`src/rtl/cdb_pkg.sv`:
```
// Shared CDB definitions: default bus widths and the one-hot reservation-station
// tags used by the register file, the adder RS and the CDB arbiter.
package cdb_pkg;

  localparam int unsigned CDB_DATA_W = 32;
  localparam int unsigned CDB_TAG_W  = 6;

  // One-hot RS identifiers carried on CDB_source
  localparam logic [CDB_TAG_W-1:0] RS_NONE  = 6'b000000;
  localparam logic [CDB_TAG_W-1:0] RS_ADD1  = 6'b000001;
  localparam logic [CDB_TAG_W-1:0] RS_ADD2  = 6'b000010;
  localparam logic [CDB_TAG_W-1:0] RS_ADD3  = 6'b000100;
  localparam logic [CDB_TAG_W-1:0] RS_MUL1  = 6'b001000;
  localparam logic [CDB_TAG_W-1:0] RS_MUL2  = 6'b010000;
  localparam logic [CDB_TAG_W-1:0] RS_LOAD1 = 6'b100000;

endpackage

```
`src/rtl/cdb_arbiter_rr_priority_pick.sv`:
```
// Combinational rotating-priority picker.
// Ports:
//   i_req    - request vector, one bit per unit
//   i_ptr    - index where the circular search starts (must be < N)
//   o_gnt_c  - one-hot of the first requester at or after i_ptr
//   o_idx_c  - binary index of that requester
//   o_any_c  - high when any request is present
module rr_priority_pick #(
  parameter int unsigned N     = 3,
  parameter int unsigned IDX_W = 2
) (
  input  logic [N-1:0]     i_req,
  input  logic [IDX_W-1:0] i_ptr,
  output logic [N-1:0]     o_gnt_c,
  output logic [IDX_W-1:0] o_idx_c,
  output logic             o_any_c
);

  // Walk the ring from farthest to nearest so the nearest hit wins last
  always_comb begin : pick
    int pos;
    pos     = 0;
    o_gnt_c = '0;
    o_idx_c = '0;
    o_any_c = 1'b0;
    for (int k = int'(N) - 1; k >= 0; k--) begin
      pos = int'(i_ptr) + k;
      if (pos >= int'(N)) pos = pos - int'(N);
      if (i_req[pos]) begin
        o_gnt_c      = '0;
        o_gnt_c[pos] = 1'b1;
        o_idx_c      = IDX_W'(pos);
        o_any_c      = 1'b1;
      end
    end
  end

endmodule

```
`src/rtl/cdb_arbiter.sv`:
```
// Round-robin arbiter for the common data bus. Units raise rts with their result
// and RS tag; the arbiter issues a one-cycle one-hot xmit grant and, on the next
// edge, broadcasts the granted unit's data/tag with a one-cycle CDB_write.
// Ports:
//   clock, reset  - rising-edge clock, synchronous active-high reset
//   unit_rts      - per-unit ready-to-send
//   unit_data     - per-unit result, unit i at [i*DATA_W +: DATA_W]
//   unit_source   - per-unit RS tag, unit i at [i*TAG_W +: TAG_W]
//   cdb_hold      - blocks new grants while high
//   unit_xmit     - one-hot grant pulse
//   CDB_data, CDB_source, CDB_write - registered bus beat
//   starve        - sticky per-unit starvation flag
module cdb_arbiter
  import cdb_pkg::*;
#(
  parameter int unsigned NUM_UNITS = 3,
  parameter int unsigned DATA_W    = CDB_DATA_W,
  parameter int unsigned TAG_W     = CDB_TAG_W,
  parameter int unsigned MAX_WAIT  = 15
) (
  input  logic                        clock,
  input  logic                        reset,
  input  logic [NUM_UNITS-1:0]        unit_rts,
  input  logic [NUM_UNITS*DATA_W-1:0] unit_data,
  input  logic [NUM_UNITS*TAG_W-1:0]  unit_source,
  input  logic                        cdb_hold,
  output logic [NUM_UNITS-1:0]        unit_xmit,
  output logic [DATA_W-1:0]           CDB_data,
  output logic [TAG_W-1:0]            CDB_source,
  output logic                        CDB_write,
  output logic [NUM_UNITS-1:0]        starve
);

  localparam int unsigned IDX_W = (NUM_UNITS > 1) ? $clog2(NUM_UNITS) : 1;
  localparam int unsigned CNT_W = $clog2(MAX_WAIT + 1);

  logic [IDX_W-1:0]     r_ptr;
  logic [NUM_UNITS-1:0] r_xmit;
  logic [DATA_W-1:0]    r_data;
  logic [TAG_W-1:0]     r_source;
  logic                 r_write;
  logic [NUM_UNITS-1:0] r_starve;
  logic [CNT_W-1:0]     r_wait [NUM_UNITS];

  logic [NUM_UNITS-1:0] w_elig;
  logic [NUM_UNITS-1:0] w_pick_oh;
  logic [IDX_W-1:0]     w_pick_idx;
  logic                 w_pick_any;
  logic                 w_issue;
  logic [NUM_UNITS-1:0] w_gnt;
  logic [IDX_W-1:0]     w_ptr_nxt;
  logic [DATA_W-1:0]    w_sel_data;
  logic [TAG_W-1:0]     w_sel_source;
  logic [CNT_W-1:0]     w_wait_nxt [NUM_UNITS];
  logic [NUM_UNITS-1:0] w_starve_nxt;

  // A unit in its xmit cycle is masked so a lingering rts is never double-granted
  assign w_elig = unit_rts & ~r_xmit;

  rr_priority_pick #(
    .N     (NUM_UNITS),
    .IDX_W (IDX_W)
  ) u_pick (
    .i_req   (w_elig),
    .i_ptr   (r_ptr),
    .o_gnt_c (w_pick_oh),
    .o_idx_c (w_pick_idx),
    .o_any_c (w_pick_any)
  );

  assign w_issue   = ~cdb_hold & w_pick_any;
  assign w_gnt     = w_issue ? w_pick_oh : '0;
  assign w_ptr_nxt = (w_pick_idx == IDX_W'(NUM_UNITS - 1)) ? '0 : w_pick_idx + IDX_W'(1);

  // Select the payload of the unit currently holding xmit
  always_comb begin
    w_sel_data   = '0;
    w_sel_source = '0;
    for (int i = 0; i < int'(NUM_UNITS); i++) begin
      if (r_xmit[i]) begin
        w_sel_data   = unit_data[i*DATA_W +: DATA_W];
        w_sel_source = unit_source[i*TAG_W +: TAG_W];
      end
    end
  end

  // Wait counters: count pending-but-ungranted cycles, saturate at MAX_WAIT
  always_comb begin
    w_starve_nxt = r_starve;
    for (int i = 0; i < int'(NUM_UNITS); i++) begin
      w_wait_nxt[i] = r_wait[i];
      if (!unit_rts[i] || w_gnt[i] || r_xmit[i]) begin
        w_wait_nxt[i] = '0;
      end else if (r_wait[i] != CNT_W'(MAX_WAIT)) begin
        w_wait_nxt[i] = r_wait[i] + CNT_W'(1);
      end
      if (w_wait_nxt[i] == CNT_W'(MAX_WAIT)) w_starve_nxt[i] = 1'b1;
    end
  end

  // Grant stage, transfer stage and counters
  always_ff @(posedge clock) begin
    if (reset) begin
      r_ptr    <= '0;
      r_xmit   <= '0;
      r_data   <= '0;
      r_source <= '0;
      r_write  <= 1'b0;
      r_starve <= '0;
      for (int i = 0; i < int'(NUM_UNITS); i++) r_wait[i] <= '0;
    end else begin
      r_xmit <= w_gnt;
      if (w_issue) r_ptr <= w_ptr_nxt;
      r_write <= |r_xmit;
      if (|r_xmit) begin
        r_data   <= w_sel_data;
        r_source <= w_sel_source;
      end
      r_starve <= w_starve_nxt;
      for (int i = 0; i < int'(NUM_UNITS); i++) r_wait[i] <= w_wait_nxt[i];
    end
  end

  assign unit_xmit  = r_xmit;
  assign CDB_data   = r_data;
  assign CDB_source = r_source;
  assign CDB_write  = r_write;
  assign starve     = r_starve;

  // Unit contract: payload must not change across the xmit cycle
  for (genvar gi = 0; gi < int'(NUM_UNITS); gi++) begin : g_contract
    a_payload_stable : assert property (@(posedge clock) disable iff (reset)
      r_xmit[gi] |->
        (unit_data[gi*DATA_W +: DATA_W] == $past(unit_data[gi*DATA_W +: DATA_W])) &&
        (unit_source[gi*TAG_W +: TAG_W] == $past(unit_source[gi*TAG_W +: TAG_W])));
  end

endmodule

```
`config.mk`:
```
export PLATFORM = ihp-sg13g2
export DESIGN_NAME = cdb_arbiter
export DESIGN_NICKNAME = d
export VERILOG_FILES = /design/src/rtl/cdb_pkg.sv /design/src/rtl/cdb_arbiter_rr_priority_pick.sv /design/src/rtl/cdb_arbiter.sv
export SDC_FILE = /design/constraint.sdc
export NUM_CORES = 1
export LEC_CHECK = 0
export BUFFER_PORTS_ARGS = -buffer_cell sg13g2_buf_1
export CAP_MARGIN = 20
export CORE_MARGIN = 17
export CORE_UTILIZATION = 49
export DETAILED_ROUTE_END_ITERATION = 10
export GPL_TIMING_DRIVEN = 0
export PLACE_DENSITY_LB_ADDON = 0.1
export SLEW_MARGIN = 20
export SYNTH_ARGS = -nofsm -noshare
export SYNTH_HDL_FRONTEND = slang
export SYNTH_HIERARCHICAL = 1
export SYNTH_SLANG_ARGS = --single-unit
```
`constraint.sdc`:
```
create_clock -name clock -period 1.4 [get_ports clock]
set_input_delay 0.21 -clock clock [delete_from_list [all_inputs] [get_ports clock]]
set_output_delay 0.21 -clock clock [all_outputs]
set_load 0.005 [all_outputs]
```
`ihp-sg13g2_excerpts/config.mk`:
```
# Excerpt of ihp-sg13g2/config.mk
# The design's config.mk overrides what is set with ?=.
export DONT_USE_CELLS += \
sg13g2_lgcp_1 \
sg13g2_sighold \
sg13g2_slgcp_1 \
sg13g2_dfrbp_2
export MIN_ROUTING_LAYER    ?= Metal2
export MAX_ROUTING_LAYER    ?= Metal5
```
`ihp-sg13g2_excerpts/tech.lef`:
```
# Excerpt of ihp-sg13g2/lef/sg13g2_tech.lef
LAYER Metal1
  TYPE ROUTING ;
  DIRECTION HORIZONTAL ;
  PITCH 0.42 ;
  WIDTH 0.16 ;
END Metal1
LAYER Metal2
  TYPE ROUTING ;
  DIRECTION VERTICAL ;
  PITCH 0.48 ;
  WIDTH 0.20 ;
END Metal2
LAYER Metal3
  TYPE ROUTING ;
  DIRECTION HORIZONTAL ;
  PITCH 0.42 ;
  WIDTH 0.20 ;
END Metal3
LAYER Metal4
  TYPE ROUTING ;
  DIRECTION VERTICAL ;
  PITCH 0.48 ;
  WIDTH 0.20 ;
END Metal4
LAYER Metal5
  TYPE ROUTING ;
  DIRECTION HORIZONTAL ;
  PITCH 0.42 ;
  WIDTH 0.20 ;
END Metal5
# Excerpt of ihp-sg13g2/lef/sg13g2_stdcell.lef
SITE CoreSite
  CLASS CORE ;
  SIZE 0.48 BY 3.78 ;
END CoreSite
```
`ihp-sg13g2_excerpts/setRC.tcl`:
```
# Excerpt of ihp-sg13g2/setRC.tcl
# kohm/um and pF/um, for estimates until the routed wires are extracted.
set_layer_rc -layer Metal2 -resistance 2.53519E-03 -capacitance 1.69121E-04
set_layer_rc -layer Metal3 -resistance 1.54329E-03 -capacitance 1.82832E-04
set_layer_rc -layer Metal4 -resistance 6.31424E-04 -capacitance 1.66454E-04
set_layer_rc -layer Metal5 -resistance 6.84051E-04 -capacitance 8.57431E-05
set_wire_rc -signal -resistance 2.07259E-03 -capacitance 1.73072E-04
set_wire_rc -clock -resistance 2.48603E-03 -capacitance 1.44812E-04
```
`ihp-sg13g2_excerpts/cells.lib`:
```
/* Excerpt of the cell library that the flow read, with its values unchanged. It holds, for a
   selection of cell families, the type with the most total area after synthesis of the first run.
   Some cells of the worst setup path after synthesis of the first run are included. Some of that
   path's arcs have their delay table, in full. Everything else is left out. */
/* ihp-sg13g2/lib/sg13g2_stdcell_typ_1p20V_25C.lib */
library (sg13g2_stdcell_typ_1p20V_25C) {
  delay_model : table_lookup;
  capacitive_load_unit (1,pf);
  leakage_power_unit : "1pW";
  time_unit : "1ns";
  voltage_unit : "1V";
  nom_temperature : 25;
  nom_voltage : 1.2;
  operating_conditions (sg13g2_stdcell_typ_1p20V_25C) {
    process : 1;
    temperature : 25;
    voltage : 1.2;
  }
  lu_table_template (TIMING_DELAY_7x7ds1) {
    variable_1 : input_net_transition;
    variable_2 : total_output_net_capacitance;
  }
  cell (sg13g2_a221oi_1) {
    area : 14.5152;
    cell_leakage_power : 157.856;
    pin (Y) {
      direction : "output";
      function : "!((A1*A2)+(B1*B2)+C1)";
      max_capacitance : 0.3;
    }
    pin (A1) {
      direction : "input";
      capacitance : 0.00296655;
      rise_capacitance : 0.00294125;
      fall_capacitance : 0.00299185;
    }
    pin (A2) {
      direction : "input";
      capacitance : 0.00300247;
      rise_capacitance : 0.00305076;
      fall_capacitance : 0.00295419;
    }
    pin (B1) {
      direction : "input";
      capacitance : 0.00292453;
      rise_capacitance : 0.00291621;
      fall_capacitance : 0.00293285;
    }
    pin (B2) {
      direction : "input";
      capacitance : 0.00302059;
      rise_capacitance : 0.00308525;
      fall_capacitance : 0.00295594;
    }
    pin (C1) {
      direction : "input";
      capacitance : 0.0028559;
      rise_capacitance : 0.00293337;
      fall_capacitance : 0.00277843;
    }
  }
  cell (sg13g2_buf_4) {
    area : 14.5152;
    pin (X) {
      direction : "output";
      function : "A";
      max_capacitance : 1.2;
      timing () {
        related_pin : "A";
        timing_sense : positive_unate;
        timing_type : combinational;
        cell_fall (TIMING_DELAY_7x7ds1) {
          index_1 ("0.0186, 0.0966, 0.174, 0.3294, 0.6408, 1.263, 2.5074");
          index_2 ("0.001, 0.0936, 0.156, 0.2592, 0.432, 0.72, 1.2");
          values ( \
            "0.0624446, 0.126646, 0.162059, 0.219971, 0.3164, 0.47678, 0.744084", \
            "0.0998451, 0.165055, 0.200625, 0.258456, 0.354944, 0.515315, 0.782426", \
            "0.124525, 0.191821, 0.227359, 0.285247, 0.381483, 0.541902, 0.809068", \
            "0.159644, 0.231784, 0.267445, 0.325087, 0.421314, 0.581694, 0.848629", \
            "0.206049, 0.287523, 0.324136, 0.381138, 0.476863, 0.636349, 0.903047", \
            "0.260422, 0.356317, 0.393672, 0.451581, 0.546171, 0.704788, 0.970741", \
            "0.316414, 0.433542, 0.476436, 0.536923, 0.632485, 0.792146, 1.05667" \
          );
        }
      }
    }
    pin (A) {
      direction : "input";
      capacitance : 0.00370215;
      rise_capacitance : 0.0038592;
      fall_capacitance : 0.00354511;
    }
  }
  cell (sg13g2_dfrbpq_1) {
    area : 48.9888;
    cell_leakage_power : 510.516;
    pin (Q) {
      direction : "output";
      function : "IQ";
      max_capacitance : 0.3;
      timing () {
        related_pin : "CLK";
        timing_sense : non_unate;
        timing_type : rising_edge;
        cell_fall (TIMING_DELAY_7x7ds1) {
          index_1 ("0.0186, 0.0966, 0.174, 0.3294, 0.6408, 1.263, 2.5074");
          index_2 ("0.001, 0.0234, 0.039, 0.0648, 0.108, 0.18, 0.3");
          values ( \
            "0.154285, 0.209118, 0.243731, 0.300859, 0.396453, 0.555453, 0.820278", \
            "0.191894, 0.246853, 0.281603, 0.338701, 0.434144, 0.593605, 0.857955", \
            "0.217177, 0.272107, 0.306819, 0.363899, 0.459339, 0.618299, 0.883161", \
            "0.253708, 0.308658, 0.343414, 0.400468, 0.495945, 0.654813, 0.919667", \
            "0.304544, 0.359502, 0.394272, 0.451322, 0.546755, 0.705678, 0.97054", \
            "0.373717, 0.428682, 0.463415, 0.520528, 0.615938, 0.774976, 1.03977", \
            "0.460282, 0.51517, 0.549932, 0.607023, 0.702482, 0.861511, 1.12629" \
          );
        }
      }
    }
    pin (CLK) {
      direction : "input";
      capacitance : 0.00276968;
      rise_capacitance : 0.00296935;
      fall_capacitance : 0.00253673;
    }
    pin (D) {
      direction : "input";
      capacitance : 0.00141962;
      rise_capacitance : 0.00140953;
      fall_capacitance : 0.00142972;
    }
    pin (RESET_B) {
      direction : "input";
      capacitance : 0.00508666;
      rise_capacitance : 0.00509659;
      fall_capacitance : 0.00507838;
    }
    ff (IQ,IQN) {
      clear : "RESET_B'";
      clocked_on : "CLK";
      next_state : "D";
    }
  }
  cell (sg13g2_nand3b_1) {
    area : 12.7008;
    pin (Y) {
      direction : "output";
      function : "!(!A_N*B*C)";
      max_capacitance : 0.3;
      timing () {
        related_pin : "B";
        timing_sense : negative_unate;
        timing_type : combinational;
        cell_fall (TIMING_DELAY_7x7ds1) {
          index_1 ("0.0186, 0.0966, 0.174, 0.3294, 0.6408, 1.263, 2.5074");
          index_2 ("0.001, 0.0234, 0.039, 0.0648, 0.108, 0.18, 0.3");
          values ( \
            "0.0562315, 0.19242, 0.285745, 0.439816, 0.697499, 1.12695, 1.84265", \
            "0.0810279, 0.225939, 0.319727, 0.47418, 0.73225, 1.16213, 1.87851", \
            "0.0980159, 0.25704, 0.352557, 0.507577, 0.765987, 1.19567, 1.91296", \
            "0.121287, 0.31072, 0.413477, 0.572987, 0.832639, 1.26295, 1.97972", \
            "0.153734, 0.397579, 0.516569, 0.692803, 0.964421, 1.39853, 2.11516", \
            "0.200712, 0.527741, 0.677613, 0.888549, 1.195, 1.65775, 2.38904", \
            "0.271947, 0.712413, 0.913553, 1.18291, 1.56147, 2.09513, 2.89043" \
          );
        }
      }
    }
    pin (A_N) {
      direction : "input";
      capacitance : 0.00222256;
      rise_capacitance : 0.00225252;
      fall_capacitance : 0.00219259;
    }
    pin (B) {
      direction : "input";
      capacitance : 0.00297309;
      rise_capacitance : 0.00307879;
      fall_capacitance : 0.00286738;
    }
    pin (C) {
      direction : "input";
      capacitance : 0.00298984;
      rise_capacitance : 0.00311115;
      fall_capacitance : 0.00286853;
    }
  }
  cell (sg13g2_o21ai_1) {
    area : 9.072;
    cell_leakage_power : 126.64;
    pin (Y) {
      direction : "output";
      function : "!((A1+A2)*B1)";
      max_capacitance : 0.3;
    }
    pin (A1) {
      direction : "input";
      capacitance : 0.00337155;
      rise_capacitance : 0.00346418;
      fall_capacitance : 0.00327892;
    }
    pin (A2) {
      direction : "input";
      capacitance : 0.0033406;
      rise_capacitance : 0.00352754;
      fall_capacitance : 0.00315366;
    }
    pin (B1) {
      direction : "input";
      capacitance : 0.00320963;
      rise_capacitance : 0.00329962;
      fall_capacitance : 0.00311964;
    }
  }
}
```
# Word level (Yosys, flattened, before mapping)
# Memory sizes are Yosys's and may differ from the RTL's.
# Cells that the tools add are included.
# totals
regBits,47
ramBits,12
inputBits,120
out_inout_bits,45
word_cells,101
n_memories,1
# mem_list
memory,depth,width,read_ports,rd_ports_with_merged_regs,wr,line,source
r_wait,3,4,3,0,3,cdb_arbiter.sv:43,logic [CNT_W-1:0] r_wait [NUM_UNITS];
# op_classes
add_sub_neg,9
order_cmp,9
eq_ne,7
n_mux,47
n_bitwise,7
n_reduce_logical,13
# ops
op,n
$mux W32,6
$ge A32 B1 Y1 const B,3
$lt A32 B4 Y1 const B,3
$ge A32 B3 Y1 const B,2
$sub A32 B3 Y32 const B,2
$mux W4,9
$mux W6,3
$mux W1,15
$add A4 B1 Y4 const B,3
$eq A4 B4 Y1 const B,3
$mux W3,4
$ne A4 B4 Y1 const B,3
$mux W2,4
$bmux W1 S2,3
$demux W1 S2,3
$logic_or A1 B1 Y1,6
$add A2 B1 Y3 const B,1
$add A2 B2 Y3 const B,1
$and A3 B3 Y3,1
$logic_and A1 B1 Y1,3
$logic_not A1 Y1,3
$not A3 Y3,1
$or A1 B1 Y1,3
$reduce_or A3 Y1,1
other kinds (6),6

# Depth between registers and ports, before layout
# Gate-level depths: netlist of the first run.
# depth
depth_word,15
depth_mapped,9
depth_no_buf,7

# Hierarchy
# Netlist of the first run, hierarchy kept.
# modules_own_cells
module,instances,cells_each,area_per_inst_um2,seq_area_each_um2
cdb_arbiter,1,352,5679.1,2890.3
rr_priority_pick,1,13,112.5,0.0

# Least setup slack after synthesis of the first run
# Ideal clock, no wire load.
# synth_timing
path_type,register to register
start,register r_xmit[2] (netlist: unit_xmit[2])
end,memory r_wait[0][5] (netlist name)
setup_ns,0.131
arrival_ns,0.924
t_required_ns,1.269
slack_ns,0.345
path_stages_with_launch,9
n_path_buf,1
period_less_slack_ns,1.055
path_cell_list,dfrbpq_1 buf_4 nor2b_1 nand3b_1 nand2_1 nor2_1 nand3b_1 nand3_1 nor3_1
# synth_rtl
element,line,source
from (decl),cdb_arbiter.sv:38,logic [NUM_UNITS-1:0] r_xmit;
from (signal assigned),cdb_arbiter.sv:112,r_xmit <= w_gnt;
to (decl),cdb_arbiter.sv:43,

# Final worst setup path of the first run
# layout_timing
start,register r_xmit[0] (netlist: unit_xmit[0])
end,register r_data[7] (netlist: CDB_data[7])
# layout_between
elab_chain_len,3
elab_cells_between_ends,4
classes_between,mux (3); reduce/logical (1)
# layout_lines
element,line,source
$mux W32 (3 in a row),cdb_arbiter.sv:80,if (r_xmit[i]) begin
to (signal assigned),cdb_arbiter.sv:116,r_data <= w_sel_data;
to (decl),cdb_arbiter.sv:39,logic [DATA_W-1:0] r_data;
# Several ways; a longest one is shown, not always the timed one.
# A chain may end at the register's enable or synchronous reset.

# The excerpt's cells in the synthesized netlist of the first run
# synth_cell_usage
cell,n,area_um2
dfrbpq_1,59,2890.3
a221oi_1,38,551.6
o21ai_1,47,426.4
nand3b_1,4,50.8
buf_4,1,14.5
other types (15),216,1857.9
all cells,365,5791.6

# Worst setup path after synthesis of the first run, arc by arc
# Ideal clock, no wire load.
# synth_path_start
path_type,register to register
launch_clock_arrival_ns,0.0000
# synth_arcs
cell,pins,edges,input_transition_ns,fanout,load_cap_pF,arc_delay_ns
dfrbpq_1,CLK -> Q,rise -> fall,0.0000,3,0.0108,0.1694
buf_4,A -> X,fall -> fall,0.0427,10,0.0270,0.0921
nor2b_1,A -> Y,fall -> rise,0.0360,4,0.0123,0.1090
nand3b_1,B -> Y,rise -> fall,0.1208,3,0.0082,0.1344
nand2_1,B -> Y,fall -> rise,0.1031,1,0.0030,0.0608
nor2_1,B -> Y,rise -> fall,0.0426,3,0.0076,0.0461
nand3b_1,B -> Y,fall -> rise,0.0386,1,0.0031,0.0427
nand3_1,C -> Y,rise -> fall,0.0463,5,0.0150,0.1521
nor3_1,A -> Y,fall -> rise,0.1514,1,0.0014,0.1171
# synth_capture
arrival_ns,0.9237
t_required_ns,1.2690
slack_ns,0.3453

==> results of run 1 <==
-- area by class of cell --
cell class | count | area share
multi-input cells | 263 | 0.3142
clock inverters | 5 | 0.003364
plain buffers | 31 | 0.03723
clock buffers | 17 | 0.04844
inverters | 11 | 0.007401
tie cells | 59 | 0.05293
flip-flops and latches | 59 | 0.3573
repair buffers | 195 | 0.1792
-- critical path, cell delays in order (launching register included) --
cell and delay (ns):
dfrbpq_1 0.26, or3_1 0.13, buf_1 0.16, buf_1 0.15, buf_1 0.19, nand3_1 0.13, o21ai_1 0.13
-- registers in the layout, indices dropped and copies added (netlist names) --
name,count
CDB_data,32
CDB_source,6
CDB_write,1
r_ptr,2
r_wait,12
starve,3
unit_xmit,3
-- routing by layer --
layer,global-route usage,part of all wire,vias to the layer above
Metal1,-,-,1843
Metal2,0.2917,0.57,1584
Metal3,0.1469,0.38,111
Metal4,0,0.047,0
Metal5,0,0,-
-- how the worst max path moves through the flow --
stage                     cells past startpoint                        to  slack (ns)                    start
after global routing                         10   r_wait[0][5]$_SDFF_PP0_       0.003  unit_xmit[2]$_SDFF_PP0_
after detailed placement                      7  CDB_data[7]$_SDFFE_PP0P_       -0.21  unit_xmit[2]$_SDFF_PP0_
after floorplan                               8   r_wait[0][5]$_SDFF_PP0_        0.35  unit_xmit[2]$_SDFF_PP0_
after CTS                                     9   r_wait[0][6]$_SDFF_PP0_        0.02  unit_xmit[2]$_SDFF_PP0_
final                                         6  CDB_data[7]$_SDFFE_PP0P_        0.11  unit_xmit[0]$_SDFF_PP0_
after global placement                        8   r_wait[0][5]$_SDFF_PP0_        0.16  unit_xmit[2]$_SDFF_PP0_
-- synth_stat cells, types with 2 or more instances --
library cell,number,share of area
dfrbpq_1,59,0.50
o21ai_1,47,0.074
nand2_1,44,0.055
nand2b_1,43,0.067
nand3_1,43,0.067
a221oi_1,38,0.095
buf_1,25,0.031
a21oi_1,14,0.022
inv_1,11,0.010
nor3_1,10,0.016
nor2_1,7,0.0088
nor2b_1,6,0.0094
and2_1,4,0.0063
buf_8,4,0.016
nand3b_1,4,0.0088
or3_1,2,0.0044
-- power breakdown --
part | internal (mW) | switching (mW)
logic | 0.180 | 0.210
clock network | 0.869 | 0.489
registers | 2.34 | 0.0187
total | 3.39 | 0.718
-- stage by stage --
stage               cells  cell area (um2)  hold slack [ns]  total power [mW]
floorplan             423             6213           0.2702             2.588
global placement      586             7395           0.2695             2.727
detailed placement    611             7577           0.2752             2.756
CTS                   637             8040          0.04207             4.124
global route          640             8090          0.03706             4.264
finish                640             8090          0.05474             4.110
-- logic make-up (layout without fill, tap and decap cells) --
family	after synthesis	after routing	share of synthesized area
compound gates	99	99	0.1908
buf+inv	42	259	0.06203
flops	59	59	0.4991
other cells	1	59	0.001253
simple gates	164	164	0.2469
-- what timing repair did --
item	4_1_cts	5_1_grt
setup buffers	4	3
pin swaps	1	1
endpoints found under the setup margin	39	34
gates resized for setup	1	5
==> results.md, run 1 <==
* Run status: finished with violations
* Failing checks: fanout limit
* Via density per instance at around 5.5
* Mean Syn Cell Area at 15.87 um2
* Dpl ws at -0.2063 ns
* Detailed Route Iter0 Violations at roughly 290
* Io pins at ~170
* Total core area at roughly 11000 um2
* Top FF cell, synth: dfrbpq_1
* R2R depth at 6
* Warnings from Yosys at 5
* Num CTS Buffers at 17
* Worst setup SP type: flop
* Final WS setup at 0.1095 ns
* Final slew viol count at 0
* Antenna viol nets, final at 0
* TritonCTS Sinks at just under 60
* Min-Delay Endpoint: r_ptr[1]$_SDFFE_PP0P_
* HP Class: in2reg
* WHS Path Cells at 2
* CTS tree: done
* DRC at 0
* Post-synthesis cell type count at 20
* Metal2 wire length at about 9000 um
* Average wire per standard cell at between 20 and 25 um
* Die area at between 20000 and 25000 um2
* All-Layer GR Usage at 0.1054
* Reg area at between 2000 and 3000 um2
* Area growth from synthesis to layout at 39.69%
* Largest net degree at the start of global routing at 17
* Pwr Density at around 510 nW/um2
* Final Hold Vio Count at 0
* Commonest non-fill, non-tap cells in the layout: buf_1, dfrbpq_1, tiehi, o21ai_1, nand2_1
* Final core occ at 0.7078
* Vias after detailed routing at 3538
* Skew final at between 0.003 and 0.004 ns
* Worst Path Required at about 1.6 ns
* GR Overflow Total at 0
* Clock Pin Slew Worst Setup and Hold Paths at 0.03 ns
* Num rows at 28
* Worst-Margin Slew at about 0.28 ns
* Worst-skew pair later-pin latency at around 0.33 ns
* Final Cycle Share at 0.9218
* TritonRoute pass-1 iters at 4
* Max VDD drop at between 0.007 and 0.008 V
* Highest Clock Rate at 774.9 MHz
* Worst R2R Start: unit_xmit[0]$_SDFF_PP0_
* Initial antenna violation count at 0
* Slew margin rel. at 0.8886
* Final-report setup violation count at 0
* Commonest non-fill, non-tap cell in the layout: buf_1
* Synth Cell Area at about 5800 um2
* WL Metal4 at 740 um
* Max-Cap Viols at 0
* Area of the multi-input gates at 2542 um2
* Leakage at 248.3 nW
* DRT Wirelength at about 16000 um
* Tapcell Cnt at 0
* Fillcell total at 588
* Gp weighted congestion at ~0.5
* FF-to-FF End: CDB_data[7]$_SDFFE_PP0P_
* Critical Path End Type: flop
* Crit path time final at 1.291 ns
* Critical path type: reg2reg
* Final HPWL DP at about 13000 um
* Die W at about 140 um
* Share of layout cells above drive strength 1 at 0.05313
* Initial Util at 0.5067
* Synth Register Bits at 59
* CTS Buffer Depth at 2
* Seq/Total Area, Yosys at 0.4991
* HP Start: reset
* Vias in the first global route at approximately 3600
* Max-fanout violation count at 1
* Setup TNS at 0 ns
* Register-to-register setup slack at 0.11 ns
* Crit path arrival time at approximately 1.5 ns
* CTS root buffer: buf_4
* Cells after synthesis at ~370
* Metal3 wire length at around 6000 um
* Die Y-Extent at 142.7 um
* Max FO, Critical Path at 8
* Nets at 757
* H-tree levels at 4
* RSZ-0062 raised after global routing: false
* Post-cts hold buffer count at 0
* First-pass GRT wire length at between 20000 and 25000 um
* Antenna Diode Count at 0
* # port buffers at about 160
Power figures use the tool's default switching activity.
==> inputs of run 2 (changes only) <==
Settings changed: ABC_AREA from default to 1, CORE_ASPECT_RATIO from default to 0.7.
==> results.md, run 2 <==
* Critical Path End Type: flop
* Area after DPL at between 7000 and 8000 um2
* Total power at roughly 4.6 mW
* Setup TNS at 0 ns
* Worst Path Required at approximately 1.6 ns
* Die area at between 20000 and 25000 um2
* Total core area at about 12000 um2
* HP Class: in2reg
* Vias in the first global route at approximately 3800
* Critical path type: reg2reg
* Most common cell on crit path: o21ai_1
* GR Overflow Total at 0
* Crit-path max cell delay at 0.20 ns
* # port buffers at 164
* Max-fanout violation count at 1
* Fillcell total at 595
* Synth Register Bits at 59
* TritonRoute pass-1 iters at 4
* Top-count cell post-synth: nand2_1
* Num rows at 24
* Run status: finished with violations
* DRC at 0
* Num CTS Buffers at 17
* Tapcell Cnt at 0
* Max VDD drop at 0.02764 V
* Io pins at ~170
* Largest net degree at the start of global routing at 17
* CTS root buffer: buf_4
* Worst hold slack at roughly 0.10 ns
* Final Hold Vio Count at 0
* Clock Pin Slew Worst Setup and Hold Paths at roughly 0.03 ns
* Mean Syn Cell Area at approximately 14 um2
* First-pass GRT wire length at 24750 um
* Worst-Margin Slew at between 0.2 and 0.25 ns
* Final Cycle Share at 0.9841
* DRT Wirelength at about 17000 um
* Fin cells at about 730
* Top cells by area, synth: dfrbpq_1, nand2_1, a21oi_1, o21ai_1, inv_1
* Average wire per standard cell at approximately 23 um
* Post-synthesis cell type count at 20
* Largest area contributor in the netlist: dfrbpq_1
* Synth Cell Area at 6026 um2
* All-Layer GR Usage at 0.1053
* Die W at between 150 and 200 um
* Gp weighted congestion at a little under 0.6
* Design Area, Final at ~8500 um2
* Detailed Route Iter0 Violations at 212
* Cells after synthesis at approximately 440
* Failing checks: fanout limit
* Crit path arrival time at 1.57 ns
* Final core occ at 0.7068
* Max reg flops at 32
* Final WS setup at approximately 0.022 ns
* Initial antenna violation count at 0
* CTS Buffer Depth at 2
* Antenna viol nets, final at 0
* Post-cts hold buffer count at 0
* Die Y-Extent at 126.8 um
* TritonCTS Sinks at just under 60
* Max FO, Critical Path at 4
* Skew final at between 0.0015 and 0.002 ns
* Worst setup SP type: flop
* Highest Clock Rate at between 700 and 800 MHz
* Post-synth top area share at 0.4797
* Seq/Total Area, Yosys at 0.4797
* Initial Util at 0.5032
* Worst-skew pair later-pin latency at roughly 0.33 ns
* RSZ-0062 raised after global routing: true
* Final-report setup violation count at 0
* Vias after detailed routing at 3790
* Pwr Density at approximately 550 nW/um2
* CP max-delay cell: dfrbpq_2
* Max-Cap Viols at 0
* Top FF cell, synth: dfrbpq_1
* H-tree levels at 4
* Via density per instance at between 5 and 6
* Share of layout cells above drive strength 1 at 0.07172
* Final slew viol count at 0
* Synth top cells by count: nand2_1, a21oi_1, dfrbpq_1
* Worst path cell trace: buf_8, buf_16, nor2b_2, inv_2, o21ai_1, buf_1, o21ai_1, inv_1, o21ai_1, nor2_2, nand3_1, o21ai_1
* Cell total after placement at 683
* Commonest non-fill, non-tap cell in the layout: buf_1
* Slew margin rel. at 0.9191
* Nets at ~840
* Final HPWL DP at between 10000 and 15000 um
* Crit path time final at between 1 and 1.5 ns
* Area growth from synthesis to layout at 40.47%
* Warnings from Yosys at 5
* Dpl ws at -0.2056 ns
* CTS tree: done
* Leakage at 266.3 nW
* Antenna Diode Count at 0
* Commonest non-fill, non-tap cells in the layout: buf_1, nand2_1, a21oi_1, tiehi, dfrbpq_1
run 2: changes by cell type in the layout (fill, tap and decap cells not counted), moves of 4 or more:
cell	before	now
buf_1	212	218
a21oi_1	14	86
nand2b_1	43	2
and2_1	4	0
a221oi_1	38	0
nor2_1	6	12
inv_1	16	29
buf_2	5	10
nand2_1	44	140
nand3_1	43	13
nor3_1	10	4
nand3b_1	4	0
run 2: cell families (layout without fill, tap and decap cells):
group / Yosys count / count (layout) / synth area share
DFF: 59 / 59 / 0.4797
and+or+nand+nor: 186 / 186 / 0.2355
AOI/OAI and AO/OA: 133 / 133 / 0.2002
xor gates and xnor gates: 3 / 3 / 0.007227
other: 1 / 59 / 0.001204
buffers and inverters: 54 / 285 / 0.07618
run 2: layout make-up:
type / count / area (um2) / share of cell area
Clock buffer: 17 / 391.9 / 0.04630
Buffer: 26 / 295.7 / 0.03494
Inverter: 26 / 145.2 / 0.01715
Sequential cell: 59 / 2894 / 0.3419
Clock inverter: 5 / 27.22 / 0.003215
Timing Repair Buffer: 211 / 1584 / 0.1871
Multi-Input combinational cell: 322 / 2698 / 0.3188
Tie cell: 59 / 428.2 / 0.05059
run 2: report_power, final:
group | switching [mW] | internal [mW]
Clock | 0.507 | 0.869
Combinational | 0.401 | 0.303
Sequential | 0.0538 | 2.48
run 2: final timing paths:
| check | start | cells past startpoint | end | slack [ns] |
|---|---|---|---|---|
| setup reg to reg | unit_xmit[1]$_SDFF_PP0_ | 12 | starve[2]$_SDFFE_PP0P_ | 0.02 |
| hold / removal | unit_source[16] | 3 | CDB_source[4]$_SDFFE_PP0P_ | 0.10 |
| hold reg to reg | starve[0]$_SDFFE_PP0P_ | 2 | starve[0]$_SDFFE_PP0P_ | 0.29 |
| setup / recovery | unit_xmit[1]$_SDFF_PP0_ | 12 | starve[2]$_SDFFE_PP0P_ | 0.02 |
run 2: worst max-delay path, delay by kind of cell (launching register included):
family / cells / cell delay, ns
AO/OA/AOI/OAI: 4 / 0.34
buffers and inverters: 5 / 0.39
flip-flops: 1 / 0.20
AND/OR/NAND/NOR: 3 / 0.31
run 2: routing by layer:
| layer | wire length [um] | vias to the layer above | track usage |
|---|---|---|---|
| Metal1 | - | 1995 | - |
| Metal2 | 8027 | 1679 | 0.2523 |
| Metal3 | 7818 | 116 | 0.1771 |
| Metal4 | 711 | 0 | 0.002476 |
| Metal5 | 0 | - | 0 |
run 2: what timing repair did:
| action | 4_1_cts | 5_1_grt |
|---|---|---|
| endpoints found under the setup margin | 19 | 24 |
| pin swaps | 3 | 12 |
| setup buffers | 11 | 11 |
| resized for setup | 11 | 12 |
| hold endpoints to repair | 0 | 0 |
==> inputs of run 3 (changes only) <==
Settings changed: BUFFER_PORTS_ARGS -buffer_cell sg13g2_buf_1 to default, CORE_UTILIZATION 49 to 61, DONT_BUFFER_PORTS from default to 1, SKIP_CTS_REPAIR_TIMING from default to 1.
==> results.md, run 3 (synthesized netlist as in run 2, its figures left out) <==
* Run status: finished with violations
* Failing checks: fanout limit, setup timing
* Total core area at 9373 um2
* H-tree levels at 4
* DRT Wirelength at roughly 15000 um
* Max VDD drop at ~0.029 V
* Max-fanout violation count at 1
* Top delay family on crit path: simple AND/OR/NAND/NOR gates
* Final WS setup at -0.05646 ns
* Critical Path End Type: flop
* Die Y-Extent at 117.2 um
* Worst setup SP type: flop
* Worst-skew pair later-pin latency at roughly 0.33 ns
* Average wire per standard cell at between 20 and 30 um
* Via density per instance at 5.749
* Final slew viol count at 0
* TritonRoute pass-1 iters at 4
* Io pins at between 150 and 200
* Clock Pin Slew Worst Setup and Hold Paths at 0.03 ns
* Antenna viol nets, final at 0
* Total power at 4.498 mW
* HP Class: in2reg
* First-pass GRT wire length at about 22000 um
* Initial antenna violation count at 0
* TritonCTS Sinks at 59
* Worst-Margin Slew at 0.2405 ns
* Skew final at 0.003239 ns
* Critical path type: reg2reg
* Antenna Diode Count at 0
* Final HPWL DP at about 13000 um
* Commonest non-fill, non-tap cell in the layout: nand2_1
* Final Cycle Share at 1.040
* Max FO, Critical Path at 4
* Slew margin rel. at 0.9041
* Largest net degree at the start of global routing at 17
* Crit path arrival time at ~1.7 ns
* CTS tree: done
* Fillcell total at ~430
* Vias after detailed routing at between 3000 and 4000
* RSZ-0062 raised after global routing: true
* CTS Buffer Depth at 2
* Crit-path max cell delay at ~0.20 ns
* Gp weighted congestion at ~0.60
* Die W at 152.8 um
* Num CTS Buffers at 17
* Area growth from synthesis to layout at 21.77%
* Cell total after placement at ~520
* Final Hold Vio Count at 0
* Highest Clock Rate at around 700 MHz
* Commonest non-fill, non-tap cells in the layout: nand2_1, a21oi_1, tiehi, dfrbpq_1, buf_1
* Die area at roughly 18000 um2
* Nets at 675
* Tapcell Cnt at 0
* Final-report setup violation count at 6
* Fin cells at about 560
* Worst Path Required at 1.61 ns
* Max reg flops at 32
* GR Overflow Total at 0
* All-Layer GR Usage at 0.1121
* Crit path time final at between 1 and 1.5 ns
* Worst path cell trace: buf_8, buf_16, buf_16, nor2b_2, buf_1, nand4_1, nand2_1, nand2_2, o21ai_1, nand3_1, nand2_1, nor2_1, nand3_1, a21oi_1
* CTS root buffer: buf_4
* Vias in the first global route at about 3300
* CP max-delay cell: dfrbpq_2
* Detailed Route Iter0 Violations at approximately 110
* # port buffers at 0
* CP Buf/Inv Count at 4
* Share of layout cells above drive strength 1 at 0.1075
* DRC at 0
* Initial Util at 0.6429
* Max-Cap Viols at 0
* Num rows at 21
* Area after DPL at around 6600 um2
* Leakage at 167.8 nW
* Design Area, Final at around 7300 um2
* Pwr Density at roughly 600 nW/um2
* Worst hold slack at approximately 0.041 ns
run 3: cell types whose count changed in the layout (fill, tap and decap cells not counted), sizes merged:
cell / delta
buf: -167
run 3: layer usage:
metal   up-vias  part of all wire  GRT usage  routed length (um)
Metal1     1656                 -          -                   -
Metal2     1447              0.50     0.2629                7649
Metal4        0             0.047   0.005408                 725
Metal5        -                 0          0                   0
Metal3      105              0.46     0.1896                7044
run 3: final timing paths:
check,startpoint,end,slack (ns),depth (start not counted)
setup / recovery,unit_xmit[1]$_SDFF_PP0_,starve[1]$_SDFFE_PP0P_,-0.06,14
hold / removal,unit_data[80],CDB_data[16]$_SDFFE_PP0P_,0.04,2
setup reg to reg,unit_xmit[1]$_SDFF_PP0_,starve[1]$_SDFFE_PP0P_,-0.06,14
hold reg to reg,r_wait[0][8]$_SDFF_PP0_,r_wait[0][8]$_SDFF_PP0_,0.30,1
run 3: area by class of cell:
| class | instances | area, um2 | area share |
|---|---|---|---|
| buffer | 27 | 341.1 | 0.04649 |
| clock buffer | 17 | 391.9 | 0.05341 |
| clock inverter | 5 | 27.22 | 0.003709 |
| inverter | 26 | 145.2 | 0.01978 |
| multi-input combinational | 322 | 2740 | 0.3734 |
| sequential | 59 | 2894 | 0.3944 |
| tie | 59 | 428.2 | 0.05836 |
| timing repair buffer | 43 | 370.1 | 0.05045 |
run 3: worst reg2reg max path, stage by stage, from the launching register on:
cell      delay (ns)
dfrbpq_2        0.20
buf_8           0.09
buf_16          0.07
buf_16          0.07
nor2b_2         0.09
buf_1           0.11
nand4_1         0.11
nand2_1         0.08
nand2_2         0.05
o21ai_1         0.06
nand3_1         0.17
nand2_1         0.09
nor2_1          0.05
nand3_1         0.04
a21oi_1         0.06
run 3: report_power, final:
part	switching, mW	internal [mW]	total, mW
sequential	0.0865	2.49	2.57
combinational	0.339	0.223	0.561
clock	0.496	0.869	1.36
run 3: stage by stage:
stage / utilization / setup WS (ns) / TNS [ns]
floorplan: - / 0.2054 / 0
global placement: 0.6878 / -0.03074 / -0.08037
detailed placement: 0.7071 / -0.2690 / -3.346
CTS: 0.7518 / -0.2974 / -3.849
global route: 0.7828 / -0.1716 / -1.705
finish: 0.7828 / -0.05646 / -0.2637
